This design was run with modified .lib files in place of the original ASAP7 PDK's. Gate delays, capacitances and power were changed (see the excerpt below), so these are not the results of the original ASAP7. The PDK's .lef, .gds and wire RC files are unchanged.

===== src/rtl/qlen_gen.sv =====
// qlen_gen: queue-length expander.
// Takes one length word (plus optional outer eot bits) on din and emits that
// many indexed elements on dout, marking the final one with eot[0]. Outer eot
// bits from din are attached to the final element only. A zero count is
// acknowledged immediately and produces no output.
// Optional feature: define QLEN_GEN_OUT_REG_EN to drive dout from an output
// register stage (one cycle of latency, no combinational path into dout).
module qlen_gen #(
    parameter int W_CNT   = 16,
    parameter int DIN_LVL = 0
) (
    input  logic                       i_clk,
    input  logic                       i_rst,
    input  logic [DIN_LVL+W_CNT-1:0]   i_din_data,
    input  logic                       i_din_valid,
    output logic                       o_din_ready,
    output logic [DIN_LVL+W_CNT:0]     o_dout_data,
    output logic                       o_dout_valid,
    input  logic                       i_dout_ready
);

    logic [W_CNT-1:0]          r_idx;
    logic [W_CNT-1:0]          w_cnt;
    logic [W_CNT-1:0]          w_cnt_m1;
    logic                      w_last;
    logic                      w_cnt_zero;
    logic                      w_gen_valid;
    logic                      w_gen_fire;
    logic [DIN_LVL:0]          w_eot;
    logic [DIN_LVL+W_CNT:0]    w_gen_data;

    // The count is read straight from din; the producer holds it until acked.
    assign w_cnt      = i_din_data[W_CNT-1:0];
    assign w_cnt_m1   = w_cnt - W_CNT'(1);
    assign w_cnt_zero = (w_cnt == '0);
    assign w_last     = (r_idx == w_cnt_m1);

    // Innermost eot marks the final element of the regenerated queue.
    assign w_eot[0] = w_last;

    // Outer eot levels ride along on the final element only.
    generate
        if (DIN_LVL > 0) begin : g_outer_eot
            assign w_eot[DIN_LVL:1] = w_last ? i_din_data[DIN_LVL+W_CNT-1:W_CNT] : '0;
        end
    endgenerate

    assign w_gen_data  = {w_eot, r_idx};
    assign w_gen_valid = i_din_valid && !w_cnt_zero;

`ifdef QLEN_GEN_OUT_REG_EN
    logic                      r_out_valid;
    logic [DIN_LVL+W_CNT:0]    r_out_data;
    logic                      w_load;

    // The output register accepts a new element when empty or being drained.
    assign w_load     = !r_out_valid || i_dout_ready;
    assign w_gen_fire = w_gen_valid && w_load;

    // Output register stage: isolates dout from din and dout ready.
    always_ff @(posedge i_clk) begin
        if (i_rst) begin
            r_out_valid <= 1'b0;
            r_out_data  <= '0;
        end else if (w_load) begin
            r_out_valid <= w_gen_valid;
            r_out_data  <= w_gen_data;
        end
    end

    assign o_dout_valid = r_out_valid;
    assign o_dout_data  = r_out_data;
`else
    assign w_gen_fire   = w_gen_valid && i_dout_ready;
    assign o_dout_valid = w_gen_valid;
    assign o_dout_data  = w_gen_data;
`endif

    // din is released once the final element is taken, or at once for a zero count.
    assign o_din_ready = (w_gen_fire && w_last) || (i_din_valid && w_cnt_zero);

    // Index of the next element: advance per element, return to 0 after the last.
    always_ff @(posedge i_clk) begin
        if (i_rst) begin
            r_idx <= '0;
        end else if (w_gen_fire) begin
            r_idx <= w_last ? '0 : r_idx + W_CNT'(1);
        end
    end

endmodule


===== config.mk =====
export PLATFORM = asap7
export DESIGN_NAME = qlen_gen
export DESIGN_NICKNAME = d
export VERILOG_FILES = /design/src/rtl/qlen_gen.sv
export SDC_FILE = /design/constraint.sdc
export NUM_CORES = 1
export LEC_CHECK = 0
export BC_NLDM_LIB_FILES = /design/modified/asap7sc7p5t_AO_RVT_FF_nldm_211120.lib /design/modified/asap7sc7p5t_INVBUF_RVT_FF_nldm_220122.lib /design/modified/asap7sc7p5t_OA_RVT_FF_nldm_211120.lib /design/modified/asap7sc7p5t_SIMPLE_RVT_FF_nldm_211120.lib /design/modified/asap7sc7p5t_SEQ_RVT_FF_nldm_220123.lib
export CORE_ASPECT_RATIO = 0.6
export CORE_MARGIN = 3
export CORE_UTILIZATION = 45
export CORNER = BC
export DETAILED_ROUTE_END_ITERATION = 16
export DONT_BUFFER_PORTS = 1
export PLACE_DENSITY_LB_ADDON = 0.12
export SETUP_SLACK_MARGIN = 40.0
export SKIP_LAST_GASP = 1
export SLEW_MARGIN = 20
export SYNTH_ARGS = -nofsm -noshare
export SYNTH_HDL_FRONTEND = slang
export SYNTH_SLANG_ARGS = --single-unit

===== constraint.sdc =====
# times in ps, capacitances in fF
create_clock -name i_clk -period 340 [get_ports i_clk]
set_input_delay 34 -clock i_clk [delete_from_list [all_inputs] [get_ports i_clk]]
set_output_delay 34 -clock i_clk [all_outputs]
set_load 3 [all_outputs]

===== asap7_excerpts/config.mk =====
# From asap7/config.mk (excerpt)
# The design's config.mk overrides what is set with ?=.
export DONT_USE_CELLS          = *x1p*_ASAP7* *xp*_ASAP7*
export DONT_USE_CELLS          += SDF* ICG*
export IO_PLACER_H             ?= M4
export IO_PLACER_V             ?= M5
export MIN_ROUTING_LAYER       ?= M2
export MIN_CLK_ROUTING_LAYER   ?= M4
export MAX_ROUTING_LAYER       ?= M7

===== asap7_excerpts/tech.lef =====
# From asap7/lef/asap7_tech_1x_201209.lef (excerpt)
LAYER M1
  TYPE ROUTING ;
  DIRECTION VERTICAL ;
  PITCH 0.036 ;
  WIDTH 0.018 ;
END M1
LAYER M2
  TYPE ROUTING ;
  DIRECTION HORIZONTAL ;
  WIDTH 0.018 ;
  PITCH 0.045 0.036 ;
END M2
LAYER M3
  TYPE ROUTING ;
  DIRECTION VERTICAL ;
  PITCH 0.036 ;
  WIDTH 0.018 ;
END M3
LAYER M4
  TYPE ROUTING ;
  DIRECTION HORIZONTAL ;
  PITCH 0.048 ;
  WIDTH 0.024 ;
END M4
LAYER M5
  TYPE ROUTING ;
  DIRECTION VERTICAL ;
  PITCH 0.048 ;
  WIDTH 0.024 ;
END M5
LAYER M6
  TYPE ROUTING ;
  DIRECTION HORIZONTAL ;
  PITCH 0.064 ;
  WIDTH 0.032 ;
END M6
LAYER M7
  TYPE ROUTING ;
  DIRECTION VERTICAL ;
  PITCH 0.064 ;
  WIDTH 0.032 ;
  TYPE ROUTING ;
  DIRECTION VERTICAL ;
END M7
# From asap7/lef/asap7sc7p5t_28_R_1x_220121a.lef (excerpt)
SITE asap7sc7p5t
  CLASS CORE ;
  SIZE 0.054 BY 0.270 ;
END asap7sc7p5t

===== asap7_excerpts/setRC.tcl =====
# From asap7/setRC.tcl (excerpt)
# Resistance in kohm and capacitance in fF, per um of wire. Final timing uses extracted values instead.
set_layer_rc -layer M2 -resistance 4.62311E-02 -capacitance 1.84542E-01
set_layer_rc -layer M3 -resistance 3.63251E-02 -capacitance 1.53955E-01
set_layer_rc -layer M4 -resistance 2.03083E-02 -capacitance 1.89434E-01
set_layer_rc -layer M5 -resistance 1.93005E-02 -capacitance 1.71593E-01
set_layer_rc -layer M6 -resistance 1.18619E-02 -capacitance 1.76146E-01
set_layer_rc -layer M7 -resistance 1.25311E-02 -capacitance 1.47030E-01
set_wire_rc -signal -resistance 3.23151E-02 -capacitance 1.73323E-01
set_wire_rc -clock -resistance 5.13971E-02 -capacitance 1.44549E-01

===== asap7_excerpts/modified/cells.lib =====
/* modified .lib: these are not the original PDK's values */
/* Excerpt of the modified library that the flow read. Cells: for some kinds of gate, the type with
   the most instances after synthesis of the first run. It also covers part of the worst setup path
   after layout of the first run. Delay tables are given for some arcs of that path, cut to the rows
   and columns near its slews and loads. Where several tables fit an arc's edges, the slowest sets
   its delay; tables that set no delay on this path are left out. The other tables are samples, cut
   to their first index points. Units and nominal conditions, the same in each file, are given once.
   Everything else is left out. */
/* /design/modified/asap7sc7p5t_AO_RVT_FF_nldm_211120.lib (modified) */
library (asap7sc7p5t_AO_RVT_FF_nldm_211120) {
  delay_model : table_lookup;
  capacitive_load_unit (1,ff);
  leakage_power_unit : "1pW";
  time_unit : "1ps";
  voltage_unit : "1V";
  nom_voltage : 0.77;
  lu_table_template (delay_template_7x7_x1) {
    variable_1 : input_net_transition;
    variable_2 : total_output_net_capacitance;
  }
  cell (AO21x1_ASAP7_75t_R) {
    area : 0.08748;
    leakage_power () {
      value : 50.0292;
    }
    pin (Y) {
      direction : output;
      function : "(A1 * A2) + (B)";
    }
    pin (A1) {
      direction : input;
      capacitance : 0.644808;
    }
    pin (A2) {
      direction : input;
      capacitance : 0.65954;
    }
    pin (B) {
      direction : input;
      capacitance : 0.659842;
    }
  }
  cell (AO22x2_ASAP7_75t_R) {
    area : 0.1458;
    pin (Y) {
      direction : output;
      function : "(A1 * A2) + (B1 * B2)";
      timing () {
        related_pin : "A2";
        timing_sense : positive_unate;
        timing_type : combinational;
        when : "(A1 * !B1 * B2)";
        cell_fall (delay_template_7x7_x1) {
          index_1 ("5, 10");
          index_2 ("1.44, 2.88");
          values ( \
            "18.2668, 20.7316", \
            "19.3831, 21.8401" \
          );
        }
      }
    }
    pin (A1) {
      direction : input;
      capacitance : 0.595612;
    }
    pin (A2) {
      direction : input;
      capacitance : 0.647341;
    }
    pin (B1) {
      direction : input;
      capacitance : 0.633756;
    }
    pin (B2) {
      direction : input;
      capacitance : 0.674717;
    }
  }
}
/* /design/modified/asap7sc7p5t_INVBUF_RVT_FF_nldm_220122.lib (modified) */
library (asap7sc7p5t_INVBUF_RVT_FF_nldm_211120) {
  lu_table_template (delay_template_7x7_x1) {
    variable_1 : input_net_transition;
    variable_2 : total_output_net_capacitance;
  }
  power_lut_template (power_template_7x7_x1) {
    variable_1 : input_transition_time;
    variable_2 : total_output_net_capacitance;
  }
  cell (BUFx2_ASAP7_75t_R) {
    area : 0.0729;
    leakage_power () {
      value : 87.8484;
    }
    pin (Y) {
      direction : output;
      function : "A";
      timing () {
        related_pin : "A";
        timing_sense : positive_unate;
        timing_type : combinational;
        cell_rise (delay_template_7x7_x1) {
          index_1 ("5, 10");
          index_2 ("1.44, 2.88");
          values ( \
            "22.0728, 26.0508", \
            "24.725, 28.6929" \
          );
        }
      }
    }
    pin (A) {
      direction : input;
      capacitance : 0.502027;
    }
  }
  cell (INVx1_ASAP7_75t_R) {
    area : 0.04374;
    leakage_power () {
      value : 18.2651;
    }
    pin (Y) {
      direction : output;
      function : "!A";
      timing () {
        related_pin : "A";
        timing_sense : negative_unate;
        timing_type : combinational;
        cell_rise (delay_template_7x7_x1) {
          index_1 ("5, 10, 20");
          index_2 ("0.72, 1.44");
          values ( \
            "7.92801, 10.9425", \
            "10.1841, 13.5095", \
            "13.377, 17.7941" \
          );
        }
      }
      internal_power () {
        related_pin : "A";
        rise_power (power_template_7x7_x1) {
          index_1 ("5, 10");
          index_2 ("0.72, 1.44, 2.88");
          values ( \
            "0.224804, 0.231528, 0.237044", \
            "0.216448, 0.220494, 0.22459" \
          );
        }
      }
    }
    pin (A) {
      direction : input;
      capacitance : 0.567484;
    }
  }
}
/* /design/modified/asap7sc7p5t_OA_RVT_FF_nldm_211120.lib (modified) */
library (asap7sc7p5t_OA_RVT_FF_nldm_211120) {
  lu_table_template (delay_template_7x7_x1) {
    variable_1 : input_net_transition;
    variable_2 : total_output_net_capacitance;
  }
  cell (OAI21x1_ASAP7_75t_R) {
    area : 0.11664;
    leakage_power () {
      value : 54.029;
    }
    pin (Y) {
      direction : output;
      function : "(!A1 * !A2) + (!B)";
      timing () {
        related_pin : "B";
        timing_sense : negative_unate;
        timing_type : combinational;
        when : "(!A1 * A2)";
        cell_rise (delay_template_7x7_x1) {
          index_1 ("20, 40");
          index_2 ("1.44, 2.88, 5.76");
          values ( \
            "11.0517, 14.417, 19.7866", \
            "14.6219, 19.2123, 26.3387" \
          );
        }
      }
    }
    pin (A1) {
      direction : input;
      capacitance : 1.36313;
    }
    pin (A2) {
      direction : input;
      capacitance : 1.18681;
    }
    pin (B) {
      direction : input;
      capacitance : 1.51678;
    }
  }
}
/* /design/modified/asap7sc7p5t_SIMPLE_RVT_FF_nldm_211120.lib (modified) */
library (asap7sc7p5t_SIMPLE_RVT_FF_nldm_250407) {
  lu_table_template (delay_template_7x7) {
    variable_1 : input_net_transition;
    variable_2 : total_output_net_capacitance;
  }
  power_lut_template (power_template_7x7) {
    variable_1 : input_transition_time;
    variable_2 : total_output_net_capacitance;
  }
  cell (AND3x1_ASAP7_75t_R) {
    area : 0.08748;
    cell_leakage_power : 54.81;
    leakage_power () {
      value : 54.81;
    }
    pin (Y) {
      direction : output;
      function : "(A * B * C)";
      timing () {
        related_pin : "A";
        timing_sense : positive_unate;
        timing_type : combinational;
        cell_rise (delay_template_7x7) {
          index_1 ("5, 10, 20");
          index_2 ("0.72, 1.44");
          values ( \
            "17.3172, 20.1316", \
            "18.6977, 21.4965", \
            "21.4343, 24.2478" \
          );
        }
      }
    }
    pin (A) {
      direction : input;
      capacitance : 0.581457;
    }
    pin (B) {
      direction : input;
      capacitance : 0.545078;
    }
    pin (C) {
      direction : input;
      capacitance : 0.574421;
    }
  }
  cell (NAND2x1_ASAP7_75t_R) {
    area : 0.08748;
    cell_leakage_power : 41.623;
    leakage_power () {
      value : 41.623;
    }
    pin (Y) {
      direction : output;
      function : "(!A) + (!B)";
      timing () {
        related_pin : "A";
        timing_sense : negative_unate;
        timing_type : combinational;
        cell_rise (delay_template_7x7) {
          index_1 ("5, 10, 20");
          index_2 ("0.72, 1.44, 2.88");
          values ( \
            "6.97945, 8.78148, 12.2844", \
            "8.45458, 10.2674, 13.7941", \
            "11.0649, 13.2218, 16.8876" \
          );
        }
      }
    }
    pin (A) {
      direction : input;
      capacitance : 1.13293;
    }
    pin (B) {
      direction : input;
      capacitance : 1.13458;
    }
  }
  cell (NOR2x1_ASAP7_75t_R) {
    area : 0.08748;
    cell_leakage_power : 47.2491;
    leakage_power () {
      value : 47.2491;
    }
    pin (Y) {
      direction : output;
      function : "(!A * !B)";
      timing () {
        related_pin : "A";
        timing_sense : negative_unate;
        timing_type : combinational;
        cell_rise (delay_template_7x7) {
          index_1 ("5, 10");
          index_2 ("0.72, 1.44");
          values ( \
            "8.9924, 11.496", \
            "10.6076, 13.1912" \
          );
        }
      }
    }
    pin (A) {
      direction : input;
      capacitance : 1.04586;
    }
    pin (B) {
      direction : input;
      capacitance : 1.06002;
    }
  }
  cell (OR2x2_ASAP7_75t_R) {
    area : 0.08748;
    pin (Y) {
      direction : output;
      function : "(A) + (B)";
      timing () {
        related_pin : "B";
        timing_sense : positive_unate;
        timing_type : combinational;
        cell_fall (delay_template_7x7) {
          index_1 ("10, 20, 40");
          index_2 ("1.44, 2.88");
          values ( \
            "19.133, 21.7807", \
            "22.4045, 25.0374", \
            "27.3843, 30.1132" \
          );
        }
      }
    }
    pin (A) {
      direction : input;
      capacitance : 0.694684;
    }
    pin (B) {
      direction : input;
      capacitance : 0.692171;
    }
  }
  cell (OR3x1_ASAP7_75t_R) {
    area : 0.08748;
    cell_leakage_power : 36.4034;
    leakage_power () {
      value : 36.4034;
    }
    pin (Y) {
      direction : output;
      function : "(A) + (B) + (C)";
      timing () {
        related_pin : "A";
        timing_sense : positive_unate;
        timing_type : combinational;
        cell_fall (delay_template_7x7) {
          index_1 ("5, 10, 20");
          index_2 ("1.44, 2.88");
          values ( \
            "22.2086, 26.8019", \
            "23.5282, 28.1286", \
            "26.6022, 31.2028" \
          );
        }
      }
    }
    pin (A) {
      direction : input;
      capacitance : 0.790971;
    }
    pin (B) {
      direction : input;
      capacitance : 0.741956;
    }
    pin (C) {
      direction : input;
      capacitance : 0.781984;
    }
  }
  cell (XNOR2x2_ASAP7_75t_R) {
    area : 0.16038;
    cell_leakage_power : 103.425;
    leakage_power () {
      value : 103.425;
    }
    pin (Y) {
      direction : output;
      function : "(A * B) + (!A * !B)";
      timing () {
        related_pin : "B";
        timing_sense : negative_unate;
        timing_type : combinational;
        when : "!A";
        cell_fall (delay_template_7x7) {
          index_1 ("20, 40, 80");
          index_2 ("1.44, 2.88");
          values ( \
            "41.7823, 45.6946", \
            "45.7731, 49.6494", \
            "51.3595, 55.2065" \
          );
        }
      }
      internal_power () {
        related_pin : "B";
        rise_power (power_template_7x7) {
          index_1 ("5, 10");
          index_2 ("1.44, 2.88, 5.76");
          values ( \
            "1.4222, 1.44464, 1.46369", \
            "1.40861, 1.42971, 1.44993" \
          );
        }
      }
    }
    pin (A) {
      direction : input;
      capacitance : 0.963194;
    }
    pin (B) {
      direction : input;
      capacitance : 0.902763;
    }
  }
}
/* /design/modified/asap7sc7p5t_SEQ_RVT_FF_nldm_220123.lib (modified) */
library (asap7sc7p5t_SEQ_RVT_FF_nldm_220123) {
  lu_table_template (delay_template_7x7) {
    variable_1 : input_net_transition;
    variable_2 : total_output_net_capacitance;
  }
  power_lut_template (passive_power_template_7x1) {
    variable_1 : input_transition_time;
  }
  cell (DFFHQNx1_ASAP7_75t_R) {
    area : 0.2916;
    leakage_power () {
      value : 106.996;
    }
    pin (QN) {
      direction : output;
      function : "IQN";
    }
    pin (CLK) {
      direction : input;
      capacitance : 0.469809;
      internal_power () {
        when : "(!D * !QN)";
        fall_power (passive_power_template_7x1) {
          index_1 ("5, 10");
          values ( \
            "1.2117, 1.20192" \
          );
        }
      }
    }
    pin (D) {
      direction : input;
      capacitance : 0.559215;
    }
    ff (IQN,IQNN) {
      clocked_on : "CLK";
      next_state : "!D";
    }
  }
  cell (DFFHQNx2_ASAP7_75t_R) {
    area : 0.30618;
    pin (QN) {
      direction : output;
      function : "IQN";
      timing () {
        related_pin : "CLK";
        timing_sense : non_unate;
        timing_type : rising_edge;
        cell_rise (delay_template_7x7) {
          index_1 ("10, 20, 40");
          index_2 ("1.44, 2.88");
          values ( \
            "55.6769, 60.9162", \
            "59.1963, 64.4349", \
            "64.3039, 69.552" \
          );
        }
      }
    }
    pin (CLK) {
      direction : input;
      capacitance : 0.469763;
    }
    pin (D) {
      direction : input;
      capacitance : 0.559398;
    }
    ff (IQN,IQNN) {
      clocked_on : "CLK";
      next_state : "!D";
    }
  }
}

Results with the modified .lib:
Cells and area after synthesis of the first run, for the excerpt's cell types
instances and area
  library cell                   count  area of all instances (µm²)
  INVx1                          24     1.050
  DFFHQNx1                       16     4.666
  XNOR2x2                        15     2.406
  AND3x1                         12     1.050
  OR3x1                          12     1.050
  OAI21x1                        9      1.050
  BUFx2                          9      0.656
  NAND2x1                        6      0.525
  NOR2x1                         4      0.350
  AO21x1                         3      0.262
  OR2x2                          3      0.262
  types not in the excerpt (24)  64     9.112
  all cells                      177    22.439

Worst setup path after layout of the first run, arc by arc
Extracted parasitics: loads include the wires, and delays are computed at the effective capacitance, not at the whole load.

start of the path
  kind = register to output
  clock arrival at the launching flip-flop = 56.7 ps

arc by arc
  library cell  timing arc  edge in and out  input wire delay (ps)  slew at the input (ps)  fanout  load (fF)  arc delay (ps)  arrival at the output (ps)
  DFFHQNx2      CLK to QN   rise to rise     0.0                    35.1                    2       1.74       64.1            120.8
  XNOR2x2       B to Y      rise to fall     0.2                    21.7                    3       2.72       45.6            166.5
  OR2x2         B to Y      fall to fall     0.1                    17.9                    1       0.72       20.4            187.1
  OA22x2        B1 to Y     fall to fall     0.1                    7.6                     1       0.81       21.9            209.0
  AO22x2        A2 to Y     fall to fall     0.1                    8.5                     1       1.04       18.3            227.4
  OR3x2         A to Y      fall to fall     0.1                    7.2                     2       2.34       27.0            254.5
  OR3x1         A to Y      fall to fall     0.2                    13.7                    2       2.71       28.5            283.3
  OAI21x1       B to Y      fall to rise     0.4                    20.2                    1       3.53       15.5            299.2

at the end point
  arrival time = 299.7 ps
  data required time = 306.0 ps
  setup slack = 6.3 ps

Results with the modified .lib:
==> metrics.cfg, run 1 <==
[outcome]
outcome=finished, final reports clean

[sta]
tightestPinTransition_ps=69.6
finalHoldViolations=0
final_max_slew_viol_count=0
relSlewSlack=0.783
fmax_ghz=3.00
fin_tns_setup_ps=0
fin_crit_sh=0.982
rsz0062_at_grt=yes
clock_skew_ps=5.77
worst_slack_ps=6.26
fin_crit_ps=334
setup-violations-final=0

[route]
wl_m3_um=188
drtPass1Iterations=4
vias_per_cell=7.08
wl_m2_um=221
drt_iter0_drc=72
dr.max_layer_used=M5
finalWirelength_um=549
post_drt_wl_per_cell_um=2.45
wl_m4_um=96
ant_nets=0
num_vias=1586
drc=0

[setup_path]
arrival_ps=300
cp.required_ps=306
reg2reg_slack_ps=25
end_kind=output port
reg2regPathDepth=8
path_max_fanout=3
r2r-start=r_idx[4]
path_class=register to output port
reg2reg_to=r_idx[11]
critPathLaunchType=register

[die]
die_h_um=11.5
core-area_um2=46.5
ios=39
rows=19
dieWidth_um=15.1
floorplan.initialDensity=0.482
dieArea_um2=173

[finish]
drive_above_1_share=0.414
syn2layout_area_growth_pct=8.97
fin_nets=207
largest_reg_flops=16
num_antenna_cells=0
top_regs=r_idx (16)
largest-register=r_idx
layout.cells.non_filler=224

[run]
cap_violations=0

[pwr]
leakage_nw=12.8
ir_drop_mv=3.05
powerDensity_nw_per_um2=8010

[hold_path]
hold_end=r_idx[0]
hold_path_depth=3
hold_class=primary input to register
hold_path_startpoint=i_rst

[yosys]
synth-async-reset-ratio=0
ys_ff_latch=16
ys_warn_count=1
synth_ff_type=DFFHQNx1
synth_nets=197
avgSynthCellArea_um2=0.127
synth.distinct_cells=35
syn_inst=177
ys_seq_area_frac=0.208
synth_area_um2=22.4

[place]
dp_cells=207
dpl.hpwl_um=451
place_ws_ps=32.4
io_buffers=0
gp_congestion=0.551

[global_routing]
grt_overflow=0
first_global_vias=1494
grt_pass1_wl_um=836
grt_max_degree=10
grt_use_total=0.0382

[clock_network]
clock_sinks=16
htree_num_levels=1
worstSkewPairLatency_ps=60
cts_made_buffers=3
clockBufferDepth=2
ctsRootBufferMaster=BUFx2
cts_tree=done
path_clk_slew_ps=39

-- final cells by class --
| class | instances | area (um2) |
|---|---|---|
| repair buffers | 17 | 1.56 |
| flip-flops and latches | 16 | 4.71 |
| multi-input cells | 125 | 15.7 |
| inverters | 24 | 1.06 |
| well taps | 38 | 1.11 |
| clock buffers | 4 | 0.335 |
| fillers | 252 | 22.1 |
-- metal layers --
layer / up-vias / global-route usage
M7: - / 0
M5: 0 / 0.0190
M2: 831 / 0.0883
M6: 0 / 0
M1: 616 / -
M4: 27 / 0.0305
M3: 112 / 0.0530
-- what timing repair did --
item	4_1_cts	5_1_grt
gates resized for setup	7	2
pin swaps	5	1
endpoints found under the hold margin	2	0
endpoints found under the setup margin	3	16
hold buffers	3	0
setup buffers	8	1
cloned	1	0
-- stage by stage --
step	instance area (um2)	hold WS (ps)	power [mW]	util
2_1_floorplan	22.6	40.9	0.156	-
3_3_place_gp	22.6	43.9	0.153	0.486
3_5_place_dp	22.6	43.8	0.153	0.486
4_1_cts	24.3	4.18	0.197	0.523
5_1_grt	24.5	4.85	0.199	0.525
6_report	24.5	3.12	0.196	0.525
-- cell families after synthesis --
logic type / share of synthesized area
xor+xnor: 0.194
flops: 0.208
compound gates: 0.131
buf+inv: 0.107
simple gates: 0.360
-- power breakdown --
group          internal, mW  total (mW)  switching (mW)  leakage [nW]
clock                0.0222      0.0455          0.0234         0.220
combinational        0.0187      0.0308          0.0121          10.6
sequential            0.119       0.120         0.00103          1.97
total                 0.159       0.196          0.0365          12.8
-- layout by cell type (no fill, tap or decap), drive strengths merged, types with 5 or more instances in the layout --
master,n
NAND2,6
OR4,9
XOR2,10
XNOR2,17
OAI21,9
AND2,10
DFFHQN,16
OR3,15
INV,24
AND3,14
OR5,5
BUF,21
-- how the worst max path moves through the flow --
stage | start | endpoint | slack [ps] | cells past startpoint
4_1_cts | r_idx[4] | o_din_ready | 5 | 7
6_report | r_idx[4] | o_din_ready | 6 | 7
3_3_place_gp | i_din_data[1] | r_idx[4] | 34 | 7
3_5_place_dp | i_din_data[1] | r_idx[4] | 32 | 7
5_1_grt | r_idx[4] | o_din_ready | -3 | 7
2_1_floorplan | i_din_data[3] | r_idx[4] | 19 | 10
-- synthesized netlist by cell type (2+ instances only) --
cell type / n / area [um2]
DFFHQNx1: 16 / 4.67
OR3x4: 3 / 0.394
NOR2x1: 4 / 0.350
AO21x1: 3 / 0.262
OR4x1: 9 / 0.919
AND3x1: 12 / 1.05
XNOR2x2: 15 / 2.41
NAND3x1: 3 / 0.481
XNOR2x1: 2 / 0.350
OR5x1: 5 / 0.583
AND2x4: 9 / 1.31
XOR2x2: 10 / 1.60
OR2x2: 3 / 0.262
AOI21x1: 2 / 0.233
NAND2x1: 6 / 0.525
INVx1: 24 / 1.05
OR3x1: 12 / 1.05
OAI21x1: 9 / 1.05
AND4x1: 3 / 0.306
AO22x1: 2 / 0.262
BUFx6f: 3 / 0.437
BUFx2: 9 / 0.656
-- worst max-delay path, cell delays in order, from the launching register on --
cell and delay [ps]:
DFFHQNx2 64, XNOR2x2 46, OR2x2 20, OA22x2 22
AO22x2 18, OR3x2 27, OR3x1 29, OAI21x1 15
Note: power is estimated with default switching activity, not from simulation.
==> run 2: changes to the inputs <==
--- a/config.mk
+++ b/config.mk
@@ -13,6 +13,7 @@
 export DETAILED_ROUTE_END_ITERATION = 16
 export DONT_BUFFER_PORTS = 1
 export PLACE_DENSITY_LB_ADDON = 0.12
+export REMOVE_ABC_BUFFERS = 1
 export SETUP_SLACK_MARGIN = 40.0
 export SKIP_LAST_GASP = 1
 export SLEW_MARGIN = 20
Results with the modified .lib:
==> metrics.cfg, run 2 (synthesis gave the netlist of run 1 again) <==
[outcome]
outcome=finished, final reports clean

[pwr]
pwr-share-comb=0.157
sw_frac_of_total=0.185
p_int_uw=159
powerDensity_nw_per_um2=7700
seqPwrFrac=0.613
p_sw_uw=36.2
pwr-share-clk=0.230
leakage_nw=14.1
ir_drop_mv=2.82

[sta]
relSlewSlack=0.780
finalHoldViolations=0
setup-violations-final=0
fin_crit_ps=336
tightestPinTransition_ps=70.4
rsz0062_at_grt=yes
fmax_ghz=2.98
fin_crit_sh=0.988
clock_skew_ps=4.25
hold_slack_ps=6.08
final_max_slew_viol_count=0

[setup_path]
reg2reg_to=r_idx[15]
path_class=register to output port
r2r-start=r_idx[9]
arrival_ps=302
critPathLaunchType=register
reg2reg_slack_ps=27
cp.required_ps=306
end_kind=output port
reg2regPathDepth=8
path_max_fanout=3

[hold_path]
hold_end=r_idx[8]
hold_class=primary input to register
hold_path_startpoint=i_dout_ready
hold_path_depth=3

[route]
wl_m2_um=205
vias_per_cell=7.13
drc=0
drtPass1Iterations=2
wl_m3_um=217
num_vias=1641
drt_iter0_drc=16
ant_nets=0
wl_m4_um=97
dr.max_layer_used=M5
post_drt_wl_per_cell_um=2.49
finalWirelength_um=573

[clock_network]
path_clk_slew_ps=37
clock_sinks=16
ctsRootBufferMaster=BUFx2
cts_made_buffers=3
clockBufferDepth=2
cts_tree=done
htree_num_levels=1
worstSkewPairLatency_ps=58

[die]
ios=39
dieArea_um2=173
core-area_um2=46.5
die_h_um=11.5
floorplan.initialDensity=0.482
rows=19
dieWidth_um=15.1

[global_routing]
grt_use_total=0.0372
grt_overflow=0
grt_pass1_wl_um=810
first_global_vias=1466
grt_max_degree=10

[finish]
drive_above_1_share=0.448
fin_nets=213
syn2layout_area_growth_pct=13.0
layout_common_cells=INVx1 (23), BUFx3 (18), XNOR2x2 (15), DFFHQNx1 (13)
mostFrequentLayoutCell=INVx1
fill_cells=266
layout.cells.non_filler=230
utilization=0.545
top_regs=r_idx (16)
num_antenna_cells=0
largest_reg_flops=16
largest-register=r_idx

[place]
dp_cells=207
gp_congestion=0.543
dpl.hpwl_um=443
io_buffers=0

[run]
cap_violations=0

-- run 2: cell types whose count changed in the layout (fill, tap and decap cells not counted) --
cell    before  now
BUFx3       12   18
AND3x1      12   11
AND3x4       1    2
AND5x1       1    0
AND5x2       0    1
BUFx2        6    5
BUFx6f       2    3
OR4x1        9    8
OR4x2        0    1
-- run 2: worst max-delay path by stage --
stage,start,endpoint,slack [ps],cells after the start
4_1_cts,r_idx[4],o_din_ready,4,7
3_5_place_dp,i_din_data[3],r_idx[4],25,7
5_1_grt,r_idx[1],o_din_ready,-5,7
2_1_floorplan,i_din_data[3],r_idx[4],42,7
6_report,r_idx[4],o_din_ready,4,7
3_3_place_gp,i_din_data[3],r_idx[4],27,7
-- run 2: metal layers --
layer,vias to the layer above,GRT usage
M1,629,-
M2,877,0.0774
M3,107,0.0564
M4,28,0.0324
M5,0,0.0199
M6,0,0
M7,-,0
-- run 2: critical path, stage by stage, from the launching register on --
cell and delay [ps]:
DFFHQNx2 66, XNOR2x2 46, OR2x2 20, OA22x2 22
AO22x2 18, OR3x2 27, OR3x1 28, OAI21x1 15
-- run 2: power groups by stage --
stage	registers, mW	clock network, mW	logic, mW
floorplan	0.124	0	0.0261
global placement	0.124	0	0.0285
detailed placement	0.124	0	0.0287
CTS	0.120	0.0455	0.0303
global route	0.120	0.0472	0.0315
finish	0.120	0.0450	0.0306
-- run 2: final cells by class --
type	count	area [um2]	area share
Multi-Input combinational cell	125	16.0	0.630
Sequential cell	16	4.71	0.186
Timing Repair Buffer	23	2.16	0.0851
Tap cell	38	1.11	0.0437
Inverter	24	1.06	0.0420
Clock buffer	4	0.335	0.0132
-- run 2: repair_timing --
item / CTS / global route
pin swaps: 4 / 17
resized for setup: 5 / 10
endpoints found under the hold margin: 2 / 0
setup buffers: 9 / 7
hold buffers: 2 / 0
setup endpoints to repair: 3 / 17
gates cloned: 1 / 0
-- run 2: through the flow --
| step | cell area [um2] | setup slack (ps) | setup TNS [ps] | total power, mW |
|---|---|---|---|---|
| finish | 25.4 | 4.15 | 0 | 0.195 |
| global route | 25.4 | -4.91 | -6.59 | 0.198 |
| CTS | 24.3 | 4.22 | 0 | 0.195 |
| detailed placement | 22.6 | 24.7 | 0 | 0.153 |
| global placement | 22.6 | 27.2 | 0 | 0.153 |
| floorplan | 21.1 | 41.6 | 0 | 0.150 |
==> run 3: changes to the inputs <==
--- a/config.mk
+++ b/config.mk
@@ -8,10 +8,11 @@
 export BC_NLDM_LIB_FILES = /design/modified/asap7sc7p5t_AO_RVT_FF_nldm_211120.lib /design/modified/asap7sc7p5t_INVBUF_RVT_FF_nldm_220122.lib /design/modified/asap7sc7p5t_OA_RVT_FF_nldm_211120.lib /design/modified/asap7sc7p5t_SIMPLE_RVT_FF_nldm_211120.lib /design/modified/asap7sc7p5t_SEQ_RVT_FF_nldm_220123.lib
 export CORE_ASPECT_RATIO = 0.6
 export CORE_MARGIN = 3
-export CORE_UTILIZATION = 45
+export CORE_UTILIZATION = 57
 export CORNER = BC
 export DETAILED_ROUTE_END_ITERATION = 16
 export DONT_BUFFER_PORTS = 1
+export HOLD_SLACK_MARGIN = 3.0
 export PLACE_DENSITY_LB_ADDON = 0.12
 export REMOVE_ABC_BUFFERS = 1
 export SETUP_SLACK_MARGIN = 40.0
Results with the modified .lib:
==> metrics.cfg, run 3 (synthesis gave the netlist of run 1 again) <==
[sta]
fin_crit_ps=337
worst_slack_ps=3.08
fin_crit_sh=0.991
tightestPinTransition_ps=69.0
final_max_slew_viol_count=0
hold_slack_ps=13.4
relSlewSlack=0.784
finalHoldViolations=0
rsz0062_at_grt=yes
fmax_ghz=2.97
clock_skew_ps=4.99
setup-violations-final=0

[finish]
syn2layout_area_growth_pct=9.55
mostFrequentLayoutCell=INVx1
largest-register=r_idx
top_regs=r_idx (16)
drive_above_1_share=0.431
fin_nets=209
num_antenna_cells=0
fin_area_um2=24.6
largest_reg_flops=16
layout_common_cells=INVx1 (24), XNOR2x2 (15), AND3x1 (12), BUFx3 (12)

[run]
cap_violations=0

[clock_network]
clock_sinks=16
cts_tree=done
ctsRootBufferMaster=BUFx2
cts_made_buffers=3
path_clk_slew_ps=39
worstSkewPairLatency_ps=59
htree_num_levels=1
clockBufferDepth=2

[route]
ant_nets=0
post_drt_wl_per_cell_um=2.52
drc=0
finalWirelength_um=560
vias_per_cell=7.48
num_vias=1661
drt_iter0_drc=30
drtPass1Iterations=4

[pwr]
leakage_nw=13.3
ir_drop_mv=2.13
powerDensity_nw_per_um2=8020

[setup_path]
r2r-start=r_idx[4]
path_class=register to output port
cp.required_ps=306
reg2reg_slack_ps=29
arrival_ps=303
reg2reg_to=r_idx[11]
path_max_fanout=3
reg2regPathDepth=8
critPathLaunchType=register
end_kind=output port

[global_routing]
grt_max_degree=15
grt_use_total=0.0411
grt_overflow=0
grt_pass1_wl_um=803
first_global_vias=1512

[die]
ios=39
rows=17
dieArea_um2=153
floorplan.initialDensity=0.608
core-area_um2=36.9
die_h_um=10.9
dieWidth_um=14.1

[place]
placed_area_um2=22.4
dpl.hpwl_um=430
place_ws_ps=25.2
gp_congestion=0.547
io_buffers=0

[hold_path]
hold_path_startpoint=i_dout_ready
hold_class=primary input to register
hold_path_depth=5
hold_end=r_idx[2]

[outcome]
outcome=finished, final reports clean

## run 3: cell count changes in the layout (fill, tap and decap cells not counted), sizes merged
cell and change:
BUF -4
## run 3: power breakdown
group | total [mW] | switching (mW) | internal, mW | leakage, nW
Combinational | 0.0313 | 0.0125 | 0.0188 | 11.0
Clock | 0.0461 | 0.0239 | 0.0222 | 0.220
Sequential | 0.120 | 0.00102 | 0.119 | 2.03
Total | 0.197 | 0.0374 | 0.160 | 13.3
## run 3: how the worst max path moves through the flow
stage,startpoint,end,slack [ps],cells past startpoint
finish,r_idx[4],o_din_ready,3,7
CTS,r_idx[4],o_din_ready,2,7
floorplan,i_din_data[3],r_idx[4],42,7
global placement,i_din_data[3],r_idx[4],28,7
detailed placement,i_din_data[3],r_idx[4],25,7
global route,r_idx[4],o_din_ready,-3,7
## run 3: stage by stage
step,power [mW],cells,setup TNS [ps],util
6_report,0.197,222,0,0.666
5_1_grt,0.200,222,-2.75,0.666
4_1_cts,0.197,218,0,0.644
3_5_place_dp,0.153,202,0,0.607
3_3_place_gp,0.152,202,0,0.607
2_1_floorplan,0.150,164,0,-
## run 3: repair_timing
item	CTS	global route
endpoints found under the setup margin	2	16
cloned	0	1
hold endpoints to repair	3	0
pin swaps	3	7
resized for setup	3	9
hold buffers	4	0
setup buffers	8	3
## run 3: routing by layer
| layer | up-vias | GRT usage | share of wire | wire [um] |
|---|---|---|---|---|
| M3 | 142 | 0.0682 | 0.42 | 233 |
| M1 | 621 | - | - | - |
| M6 | 0 | 0 | 0 | 0 |
| M2 | 867 | 0.0901 | 0.34 | 193 |
| M4 | 31 | 0.0267 | 0.17 | 93 |
| M7 | - | 0 | 0 | 0 |
| M5 | 0 | 0.0173 | 0.071 | 40 |
## run 3: cell type report
cell class	instances	area, um2
clock buffers	4	0.335
fillers	197	12.3
inverters	24	1.05
well taps	34	0.991
multi-input cells	125	15.7
repair buffers	19	1.78
flip-flops and latches	16	4.74
## run 3: worst max-delay path: stages, from the launching register on
cell and delay, ps:
DFFHQNx2 64, XNOR2x2 45, OR2x2 21, OA22x2 22, AO22x2 18, OR3x2 27
OR3x1 30, OAI21x1 16
